==> src/rtl/lfsr_misr_rx.sv <==
// Multiple-input signature register: compacts 8-bit pattern beats into a signature and
// compares it against a golden value, driven by the 14-bit PRPG instruction word format.
module lfsr_misr_rx #(
  parameter int unsigned W    = 8,
  parameter int unsigned OP_W = 6
) (
  input  logic               clk,
  input  logic               rst_n,
  input  logic               ctl_valid,
  output logic               ctl_ready,
  input  logic [OP_W+W-1:0]  ctl_word,
  input  logic               din_valid,
  output logic               din_ready,
  input  logic [0:W-1]       din,
  output logic [0:W-1]       sig,
  output logic               busy,
  output logic               chk_valid,
  output logic               pass,
  output logic               err_op,
  output logic               halted
);

  typedef enum logic [1:0] {StIdle, StCompact, StHalt} state_e;

  localparam logic [OP_W-1:0] OpCfgTap  = OP_W'(6'b000001);
  localparam logic [OP_W-1:0] OpInitSig = OP_W'(6'b000010);
  localparam logic [OP_W-1:0] OpRun     = OP_W'(6'b000011);
  localparam logic [OP_W-1:0] OpSetGold = OP_W'(6'b001000);
  localparam logic [OP_W-1:0] OpCheck   = OP_W'(6'b001001);
  localparam logic [OP_W-1:0] OpHalt    = OP_W'(6'b111111);

  state_e         state_q, state_d;
  logic [0:W-1]   sig_q, sig_d;
  logic [W-2:0]   tap_q, tap_d;
  logic [0:W-1]   golden_q, golden_d;
  logic [W-1:0]   cnt_q, cnt_d;
  logic           pass_q, pass_d;
  logic           chk_q, chk_d;
  logic           err_q, err_d;
  logic [0:W-1]   misr;

  logic [OP_W-1:0] opcode;
  logic [W-1:0]    arg;
  logic            shamt;
  logic [W-2:0]    funct;

  assign opcode = ctl_word[OP_W+W-1:W];
  assign arg    = ctl_word[W-1:0];
  assign shamt  = ctl_word[W-1];
  assign funct  = ctl_word[W-2:0];

  // With din=0 this is exactly the generator's run step, so a shared seed/tap tracks it.
  always_comb begin
    misr    = '0;
    misr[0] = sig_q[W-1] ^ din[0];
    for (int i = 1; i < W; i++) begin
      misr[i] = sig_q[i-1] ^ (tap_q[W-1-i] & sig_q[W-1]) ^ din[i];
    end
  end

  always_comb begin
    state_d  = state_q;
    sig_d    = sig_q;
    tap_d    = tap_q;
    golden_d = golden_q;
    cnt_d    = cnt_q;
    pass_d   = pass_q;
    chk_d    = 1'b0;
    err_d    = 1'b0;
    unique case (state_q)
      StIdle: begin
        if (ctl_valid) begin
          case (opcode)
            OpCfgTap: begin
              if (shamt) err_d = 1'b1;
              else       tap_d = funct;
            end
            OpInitSig: sig_d = arg;
            OpRun: begin
              if (arg != '0) begin
                cnt_d   = arg;
                state_d = StCompact;
              end
            end
            OpSetGold: golden_d = arg;
            OpCheck: begin
              pass_d = (sig_q == golden_q);
              chk_d  = 1'b1;
            end
            OpHalt:  state_d = StHalt;
            default: err_d = 1'b1;
          endcase
        end
      end
      StCompact: begin
        if (din_valid) begin
          sig_d = misr;
          cnt_d = cnt_q - 1'b1;
          if (cnt_q == W'(1)) state_d = StIdle;
        end
      end
      StHalt: ;
      default: state_d = StIdle;
    endcase
  end

  always_ff @(posedge clk or negedge rst_n) begin
    if (!rst_n) begin
      state_q  <= StIdle;
      sig_q    <= '0;
      tap_q    <= '0;
      golden_q <= '0;
      cnt_q    <= '0;
      pass_q   <= 1'b0;
      chk_q    <= 1'b0;
      err_q    <= 1'b0;
    end else begin
      state_q  <= state_d;
      sig_q    <= sig_d;
      tap_q    <= tap_d;
      golden_q <= golden_d;
      cnt_q    <= cnt_d;
      pass_q   <= pass_d;
      chk_q    <= chk_d;
      err_q    <= err_d;
    end
  end

  // Gated with rst_n so every output reads 0 while reset is held.
  assign ctl_ready = (state_q == StIdle) & rst_n;
  assign din_ready = (state_q == StCompact);
  assign busy      = (state_q == StCompact);
  assign halted    = (state_q == StHalt);
  assign sig       = sig_q;
  assign chk_valid = chk_q;
  assign pass      = pass_q;
  assign err_op    = err_q;

endmodule

==> config.mk <==
export PLATFORM = ihp-sg13g2
export DESIGN_NAME = lfsr_misr_rx
export DESIGN_NICKNAME = d
export VERILOG_FILES = /design/src/rtl/lfsr_misr_rx.sv
export SDC_FILE = /design/constraint.sdc
export NUM_CORES = 1
export LEC_CHECK = 0
export ABC_AREA = 1
export BUFFER_PORTS_ARGS = -buffer_cell sg13g2_buf_2
export CORE_ASPECT_RATIO = 0.7
export CORE_MARGIN = 22
export CORE_UTILIZATION = 48
export CTS_CLUSTER_DIAMETER = 200
export CTS_CLUSTER_SIZE = 4
export DETAILED_ROUTE_END_ITERATION = 8
export GPL_ROUTABILITY_DRIVEN = 0
export PLACE_DENSITY = 0.72
export SLEW_MARGIN = 20
export SYNTH_ARGS = -nofsm -noshare
export SYNTH_HDL_FRONTEND = slang
export SYNTH_SLANG_ARGS = --single-unit
==> constraint.sdc <==
create_clock -name clk -period 1.05 [get_ports clk]
set_input_delay 0.1575 -clock clk [delete_from_list [all_inputs] [get_ports clk]]
set_output_delay 0.1575 -clock clk [all_outputs]
set_load 0.05 [all_outputs]
==> results of run 1 <==
final timing paths:
check,startpoint,end,cells past startpoint
max in group asynchronous,rst_n,tap_q[0]$_DFFE_PN0P_,2
min,ctl_word[4],golden_q[3]$_DFFE_PN0P_,3
min in group asynchronous,rst_n,sig[2]$_DFFE_PN0P_,2
max,state_q[0]$_DFFE_PN0P_,cnt_q[2]$_DFFE_PN0P_,9
max reg2reg,state_q[0]$_DFFE_PN0P_,cnt_q[2]$_DFFE_PN0P_,9
min reg2reg,pass$_DFFE_PN0P_,pass$_DFFE_PN0P_,2
power breakdown:
group	internal, mW	switching (mW)	total [mW]
clock network	0.325	0.333	0.658
logic	0.0546	0.0819	0.136
registers	1.84	0.000554	1.84
total	2.22	0.415	2.64
cell families (layout without fill, tap and decap cells):
logic type / after synthesis / after routing / synth area share
and+or+nand+nor: 158 / 158 / 0.318
xor gates and xnor gates: 23 / 23 / 0.0821
DFF: 36 / 36 / 0.434
AOI/OAI and AO/OA: 37 / 37 / 0.0839
buffers and inverters: 43 / 126 / 0.0821
flip-flops by register name (all words and copies together) (netlist names):
register   flops
chk_valid      1
pass           1
tap_q          7
cnt_q          8
err_op         1
golden_q       8
sig            8
state_q        2
metrics by stage:
stage | worst slack, ns | power (mW) | util | cells
global placement | 0.0198 | 1.99 | 0.541 | 351
CTS | 0.00704 | 2.64 | 0.569 | 370
finish | 0.0235 | 2.64 | 0.589 | 380
global route | -0.0710 | 2.71 | 0.589 | 380
detailed placement | -0.0234 | 2.00 | 0.541 | 351
floorplan | 0.106 | 1.92 | - | 297
metal layers:
metal,GRT usage,wire length [um],vias to the layer above
Metal1,-,-,1122
Metal3,0.104,3950,22
Metal5,0,0,-
Metal2,0.159,4450,926
Metal4,0,112,0
worst min-delay path: stages:
cell and delay [ns]:
buf_2 0.07, inv_1 0.05, o21ai_1 0.06
timing repair:
item / CTS / global route
setup endpoints to repair: 14 / 23
gates resized for setup: 6 / 21
setup buffers: 6 / 10
hold buffers: 0 / 0
pin swaps: 2 / 5
hold endpoints to repair: 0 / 0
cell type report:
type	count	share of cell area
Clock inverter	4	0.00446
Sequential cell	36	0.362
Timing Repair Buffer	78	0.152
Clock buffer	9	0.0268
Multi-Input combinational cell	218	0.411
Inverter	35	0.0435
layout by cell type (no fill, tap or decap), types with 7 or more instances in the layout:
cell / n
inv_1: 33
xnor2_1: 15
buf_4: 13
nor2_2: 7
nand3_1: 11
o21ai_1: 30
dfrbpq_1: 34
nand2_1: 89
xor2_1: 8
buf_2: 44
nand2_2: 7
buf_1: 26
nor2_1: 20
==> impl_metrics.yaml, run 1 <==
run_status:
  status: "completed"
placement:
  dp_hpwl_um: 6580
  port_buffers: 40
  place_area_sq_um: 4480
sta:
  hold_ws_ns: 0.147
  setup_tns_ns: 0
  drv_fanout: 0
  fmax_ghz: 0.974
  slew_headroom: 0.913
  rsz0062_at_grt: "yes"
  drv_slew: 0
  max_slew.worst_pin.slew_ns: 0.217
  skew_ns: 0.00344
  period_share: 0.978
  hold_violations: 0
  min_period_ns: 1.03
  setup_viol: 0
route:
  wirelength_um: 8510
  first_pass_iters: 6
  vias: 2070
  vias_per_cell: 5.45
  drc: 0
  wire_per_inst_um: 22.4
  drt_iter0_drc: 94
  ant_nets: 0
synthesis:
  synth_ff_type: "dfrbpq_1"
  yosysMostFrequentCell: "nand2_1"
  synthesis.nets: 323
  syn_area_sq_um: 4060
  yosys.area.top_type: "dfrbpq_1"
  ys_ff_latch: 36
  syn_area_per_cell_sq_um: 13.7
  ys_seq_area_frac: 0.434
  netlist_top_cells_area: "dfrbpq_1 (43%), nand2_1 (16%), o21ai_1 (6.7%)"
  synth_top_area_frac: 0.434
  synth_common_cells: "nand2_1 (92), dfrbpq_1 (36), inv_1 (30), o21ai_1 (30), nor2_1 (22)"
  syn-instance-count: 297
  yosysWarnings: 1
  ys_types: 27
floorplan:
  rows: 20
  start_util: 0.491
  tapCellCount: 0
  die_h_um: 121
  core_sq_um: 8270
  die_area_sq_um: 18600
  io_pins: 41
  die_w_um: 154
cells_and_area:
  multiInputGateArea_sq_um: 2000
  fillers: 478
  final_nets: 404
  drive_gt1_frac: 0.245
  ff_latch_area_sq_um: 1770
  stdcell_area_sq_um: 4880
  diodes: 0
  syn_to_final_growth_pct: 20.0
critical_path:
  cp.arrival_ns: 1.12
  timing.critical_path.mode_cell: "nor2_2"
  crit_family: "simple AND/OR/NAND/NOR gates"
  cpPeakStageDelay_ns: 0.21
  required_ns: 1.14
  r2r_setup_slack_ns: 0.02
  endpoint_kind: "flip-flop"
  cp_slowest_cell: "dfrbpq_2"
  crit_chain: "nor2_2 -> buf_1 -> nand3_1 -> nor2_2 -> nor2_2 -> nand2_2 -> buf_2 -> nand2_1 -> o21ai_1"
  start_kind: "flip-flop"
  critical_path_class: "flip-flop to flip-flop"
  crit_buf_inv: 2
  path_max_fanout: 7
job:
  cap_violations: 0
global_routing:
  grt_pass1_wl_um: 13100
  grtUsageTotal: 0.0638
  grt-ovfl-total: 0
  grt_pass1_vias: 2115
  grt_max_degree: 9
  antenna_found_initial: 0
hold_path:
  min_path_type: "input port to flip-flop"
clocking:
  clk_latency_ns: 0.23
  clock-sinks: 36
  numCtsBuffers: 9
  cts-htree-levels: 3
  clk_pin_slew_worst_paths_ns: 0.04
  cts_tree: "built"
  clock-root-buffer: "buf_4"
  cts_buffer_depth: 2
power_and_ir_drop:
  powerDensity_nw_per_um2: 540
  ir_drop_mv: 12.0
  power.leakage_nw: 234
Note: power is estimated with default switching activity, not from simulation.
==> run 2, diff against run 1 <==
--- a/config.mk
+++ b/config.mk
@@ -7,14 +7,17 @@
 export LEC_CHECK = 0
 export ABC_AREA = 1
 export BUFFER_PORTS_ARGS = -buffer_cell sg13g2_buf_2
+export CELL_PAD_IN_SITES_DETAIL_PLACEMENT = 0
+export CELL_PAD_IN_SITES_GLOBAL_PLACEMENT = 1
 export CORE_ASPECT_RATIO = 0.7
 export CORE_MARGIN = 22
-export CORE_UTILIZATION = 48
+export CORE_UTILIZATION = 44
 export CTS_CLUSTER_DIAMETER = 200
 export CTS_CLUSTER_SIZE = 4
 export DETAILED_ROUTE_END_ITERATION = 8
 export GPL_ROUTABILITY_DRIVEN = 0
-export PLACE_DENSITY = 0.72
+export GPL_TIMING_DRIVEN = 0
+export PLACE_DENSITY = 0.84
 export SLEW_MARGIN = 20
 export SYNTH_ARGS = -nofsm -noshare
 export SYNTH_HDL_FRONTEND = slang
==> constraint.sdc (replaced) <==
create_clock -name clk -period 1.05 [get_ports clk]
set_input_delay 0.1575 -clock clk [delete_from_list [all_inputs] [get_ports clk]]
set_output_delay 0.1575 -clock clk [all_outputs]
set_load 0.01 [all_outputs]
==> run 2 against run 1 <==
  * Critical path depth is 1 higher
  * Clock skew up 0.0031 ns
  * Clock-buffer cell count did not move
  * Wire length up 5.7%
  * Clock power rose by 0.8%
  * First-iteration DRC count grew 3.2%
  * Sequential share of layout area decreased by 1.7 points
  * Worst hold slack worse by 0.00081 ns
  * Core utilization shrank 2.8 points
  * Setup slack lost 0.022 ns
  * Highest routed layer unchanged
==> impl_metrics.yaml, run 2 (synthesized netlist as in run 1, its figures left out) <==
placement:
  port_buffers: 40
  placed_cells: 351
  place_area_sq_um: 4530
  dp_hpwl_um: 6870
sta:
  fmax_ghz: 0.954
  drv_fanout: 0
  max_slew.worst_pin.slew_ns: 0.246
  period_share: 0.999
  drv_slew: 0
  setup_viol: 0
  setup_tns_ns: 0
  rsz0062_at_grt: "yes"
  skew_ns: 0.00649
  slew_headroom: 0.902
  hold_ws_ns: 0.146
  min_period_ns: 1.05
  hold_violations: 0
critical_path:
  path_max_fanout: 8
  critical_path_class: "flip-flop to flip-flop"
  crit_chain: "nor2_2 -> buf_1 -> nand3_1 -> nor2_2 -> nor2_2 -> nand2_2 -> buf_8 -> buf_8 -> nand2_1 -> o21ai_1"
  cp-endpoint: "cnt_q[2]$_DFFE_PN0P_"
  reg2reg_from: "state_q[0]$_DFFE_PN0P_"
  startpoint: "state_q[0]$_DFFE_PN0P_"
  r2r_end: "cnt_q[2]$_DFFE_PN0P_"
  start_kind: "flip-flop"
  cp_slowest_cell: "dfrbpq_2"
  cpPeakStageDelay_ns: 0.21
  r2r_cells: 10
  cp.arrival_ns: 1.15
  endpoint_kind: "flip-flop"
  r2r_setup_slack_ns: 0.001
  required_ns: 1.15
  timing.critical_path.mode_cell: "nor2_2"
clocking:
  clock-sinks: 36
  cts-htree-levels: 3
  numCtsBuffers: 9
  clock-root-buffer: "buf_4"
  cts_buffer_depth: 2
  clk_latency_ns: 0.23
  cts_tree: "built"
  clk_pin_slew_worst_paths_ns: 0.04
floorplan:
  die_h_um: 124
  core_sq_um: 9110
  die_area_sq_um: 19800
  tapCellCount: 0
  start_util: 0.446
  rows: 21
  die_w_um: 159
  io_pins: 41
cells_and_area:
  stdcell_area_sq_um: 5110
  layout_commonest_cell: "nand2_1"
  diodes: 0
  mostFrequentLayoutCells: "nand2_1 (91), buf_2 (46), dfrbpq_1 (34)"
  drive_gt1_frac: 0.240
  syn_to_final_growth_pct: 25.8
  fillers: 536
  final_nets: 412
  fin_cells: 388
global_routing:
  use_metal3: 0.111
  grt_max_degree: 9
  grtUsageTotal: 0.0628
  grt_pass1_wl_um: 13800
  grt-busiest-layer: "Metal2"
  grt-ovfl-total: 0
  metal2_usage: 0.144
  antenna_found_initial: 0
  metal4_usage: 0.000233
  grt_pass1_vias: 2197
route:
  drt_iter0_drc: 97
  ant_nets: 0
  drt-metal2-wl_um: 4600
  wirelength_um: 9000
  vias: 2087
  drc: 0
  vias_per_cell: 5.38
  wire_per_inst_um: 23.2
  wl_metal3_um: 4220
  first_pass_iters: 4
  wl_metal4_um: 178
hold_path:
  min_path_type: "input port to flip-flop"
  hold-path-cell-count: 3
job:
  cap_violations: 0
power_and_ir_drop:
  powerDensity_nw_per_um2: 516
  p_total_mw: 2.64
  power.leakage_nw: 277
  ir_drop_mv: 20.2
run_status:
  status: "completed"
[run 2: cell types whose count changed in the layout (fill, tap and decap cells not counted), sizes merged]
cell and change:
buf +8
[run 2: cell type report]
type                       instances  area, sq um  area share
multi-input combinational        218         1970       0.386
sequential                        36         1770       0.346
timing repair buffer              78          849       0.166
inverter                          35          209      0.0408
buffer                             8          161      0.0316
clock buffer                       9          131      0.0256
clock inverter                     4         21.8     0.00426
[run 2: power by group]
part / internal [mW] / switching [mW]
Combinational: 0.0531 / 0.0813
Clock: 0.325 / 0.337
Sequential: 1.84 / 0.000531
[run 2: worst max-delay path: cells and delay by family (launching register included)]
| family | cells | cell delay, ns |
|---|---|---|
| simple gates | 6 | 0.43 |
| buf+inv | 3 | 0.24 |
| flops | 1 | 0.21 |
| compound gates | 1 | 0.04 |
[run 2: stage by stage]
stage                     utilization  worst slack [ns]
after CTS                       0.537           0.00393
after global routing            0.561           -0.0977
after global placement          0.486           -0.0773
after detailed placement        0.497            -0.286
after floorplan                     -             0.145
final                           0.561           0.00137
[run 2: worst min path at each step]
stage / start / endpoint
3_3_place_gp: tap_q[6]$_DFFE_PN0P_ / tap_q[6]$_DFFE_PN0P_
3_5_place_dp: tap_q[6]$_DFFE_PN0P_ / tap_q[6]$_DFFE_PN0P_
4_1_cts: ctl_word[6] / golden_q[1]$_DFFE_PN0P_
2_1_floorplan: rst_n / chk_valid$_DFF_PN0_
5_1_grt: ctl_word[6] / golden_q[1]$_DFFE_PN0P_
6_report: ctl_word[4] / golden_q[3]$_DFFE_PN0P_
[run 2: timing repair]
action,in CTS,in global routing
gates resized for setup,20,16
pin swaps,7,11
cloned,0,0
hold buffers,0,0
setup buffers,16,11
setup endpoints to repair,28,33
[run 2: per-layer routing]
metal / vias up / part of all wire
Metal1: 1133 / -
Metal2: 914 / 0.51
Metal3: 40 / 0.47
Metal4: 0 / 0.020
Metal5: - / 0
==> run 3, diff against run 2 <==
--- a/config.mk
+++ b/config.mk
@@ -11,13 +11,13 @@
 export CELL_PAD_IN_SITES_GLOBAL_PLACEMENT = 1
 export CORE_ASPECT_RATIO = 0.7
 export CORE_MARGIN = 22
-export CORE_UTILIZATION = 44
+export CORE_UTILIZATION = 39
 export CTS_CLUSTER_DIAMETER = 200
 export CTS_CLUSTER_SIZE = 4
 export DETAILED_ROUTE_END_ITERATION = 8
 export GPL_ROUTABILITY_DRIVEN = 0
 export GPL_TIMING_DRIVEN = 0
-export PLACE_DENSITY = 0.84
+export PLACE_DENSITY = 0.79
 export SLEW_MARGIN = 20
 export SYNTH_ARGS = -nofsm -noshare
 export SYNTH_HDL_FRONTEND = slang
==> constraint.sdc (replaced) <==
create_clock -name clk -period 0.9 [get_ports clk]
set_input_delay 0.135 -clock clk [delete_from_list [all_inputs] [get_ports clk]]
set_output_delay 0.135 -clock clk [all_outputs]
set_load 0.01 [all_outputs]
==> run 3 against run 2 <==
  * The run now ends with negative setup slack unresolved
  * Design area up 5.0%
  * Critical path type unchanged
  * Wire length up 2.8%
  * Highest routed layer unchanged
  * Critical endpoint is now cnt_q[1]$_DFFE_PN0P_
  * Maximum frequency grew 1.2%
==> impl_metrics.yaml, run 3 (synthesized netlist as in run 1, its figures left out) <==
sta:
  worst_slack_ns: -0.136
  period_share: 1.15
  rsz0062_at_grt: "yes"
  hold_violations: 0
  setup_tns_ns: -3.36
  skew_ns: 0.00714
  fmax_ghz: 0.965
  drv_fanout: 0
  setup_viol: 37
  slew_headroom: 0.902
  min_period_ns: 1.04
  drv_slew: 0
  max_slew.worst_pin.slew_ns: 0.246
clocking:
  clk_pin_slew_worst_paths_ns: 0.05
  cts-htree-levels: 3
  numCtsBuffers: 9
  clock-root-buffer: "buf_4"
  cts_buffer_depth: 2
  clock-sinks: 36
  clk_latency_ns: 0.24
  hold_buffers: 0
  cts_tree: "built"
cells_and_area:
  syn_to_final_growth_pct: 32.1
  fin_util: 0.530
  layout_commonest_cell: "nand2_1"
  fillers: 605
  mostFrequentLayoutCells: "nand2_1 (79), buf_2 (46), dfrbpq_1 (33)"
  drive_gt1_frac: 0.309
  final_nets: 413
  stdcell_area_sq_um: 5370
  diodes: 0
placement:
  dp_hpwl_um: 6950
  port_buffers: 40
  place_area_sq_um: 4540
  dp_slack_ns: -0.405
route:
  ant_nets: 0
  wl_metal4_um: 137
  vias_per_cell: 5.37
  drt_iter0_drc: 103
  vias: 2105
  drt-metal2-wl_um: 4730
  wire_per_inst_um: 23.6
  wirelength_um: 9250
  wl_metal3_um: 4380
  first_pass_iters: 4
  drc: 0
critical_path:
  critical_path_class: "flip-flop to flip-flop"
  start_kind: "flip-flop"
  required_ns: 1.00
  r2r_cells: 10
  crit_chain: "nor2_2 -> buf_2 -> nand3_1 -> nor2_1 -> nor2_2 -> nand2_2 -> buf_8 -> buf_16 -> nand2_2 -> o21ai_1"
  path_max_fanout: 8
  cpPeakStageDelay_ns: 0.21
  endpoint_kind: "flip-flop"
  cp_slowest_cell: "dfrbpq_2"
  cp.arrival_ns: 1.14
global_routing:
  grt-ovfl-total: 0
  grt_pass1_vias: 2245
  grtUsageTotal: 0.0616
  grt_max_degree: 9
  grt_pass1_wl_um: 14600
  antenna_found_initial: 0
hold_path:
  hold-path-cell-count: 3
  min_path_type: "input port to flip-flop"
floorplan:
  io_pins: 41
  die_h_um: 129
  start_util: 0.401
  tapCellCount: 0
  rows: 22
  die_area_sq_um: 21500
  core_sq_um: 10100
  die_w_um: 166
run_status:
  status: "complete, but fails checks"
  violations: "negative setup slack"
power_and_ir_drop:
  ir_drop_mv: 9.73
  p_total_mw: 3.14
  power.leakage_nw: 327
  powerDensity_nw_per_um2: 585
job:
  cap_violations: 0
[run 3: repair_timing]
item / CTS / global route
gates resized for setup: 54 / 23
setup buffers: 26 / 8
endpoints found under the setup margin: 37 / 39
pin swaps: 15 / 12
[run 3: worst paths after layout]
kind,from,endpoint,slack [ns]
max,state_q[0]$_DFFE_PN0P_,cnt_q[1]$_DFFE_PN0P_,-0.14
min in group asynchronous,rst_n,cnt_q[3]$_DFFE_PN0P_,0.28
max reg2reg,state_q[0]$_DFFE_PN0P_,cnt_q[1]$_DFFE_PN0P_,-0.14
max in group asynchronous,rst_n,sig[1]$_DFFE_PN0P_,0.35
min reg2reg,pass$_DFFE_PN0P_,pass$_DFFE_PN0P_,0.29
min,ctl_word[4],golden_q[3]$_DFFE_PN0P_,0.11
[run 3: power by group]
group | total, mW | internal, mW | switching (mW)
Sequential | 2.15 | 2.15 | 0.000662
Clock | 0.834 | 0.417 | 0.416
Combinational | 0.159 | 0.0638 | 0.0952
Total | 3.14 | 2.63 | 0.512
[run 3: layout make-up]
| class | instances | area, sq um | area share |
|---|---|---|---|
| flip-flops and latches | 36 | 1770 | 0.330 |
| clock inverters | 4 | 21.8 | 0.00406 |
| clock buffers | 12 | 152 | 0.0284 |
| repair buffers | 79 | 989 | 0.184 |
| multi-input cells | 218 | 2040 | 0.381 |
| plain buffers | 8 | 161 | 0.0301 |
| inverters | 35 | 232 | 0.0433 |
[run 3: critical path: cells and delay by family, from the launching register on]
family | cells | cell delay, ns
AO/OA/AOI/OAI | 1 | 0.04
flip-flops | 1 | 0.21
buffers and inverters | 3 | 0.26
AND/OR/NAND/NOR | 6 | 0.40
[run 3: metrics by stage]
step,std cells,hold slack [ns]
final,392,0.111
after global routing,392,0.112
after CTS,390,0.101
after detailed placement,352,0.282
after global placement,337,0.279
after floorplan,297,0.232
[run 3: per-layer routing]
metal | up-vias | share of wire | GRT usage
Metal5 | - | 0 | 0
Metal4 | 0 | 0.015 | 0.00178
Metal3 | 24 | 0.47 | 0.102
Metal2 | 940 | 0.51 | 0.150
Metal1 | 1141 | - | -
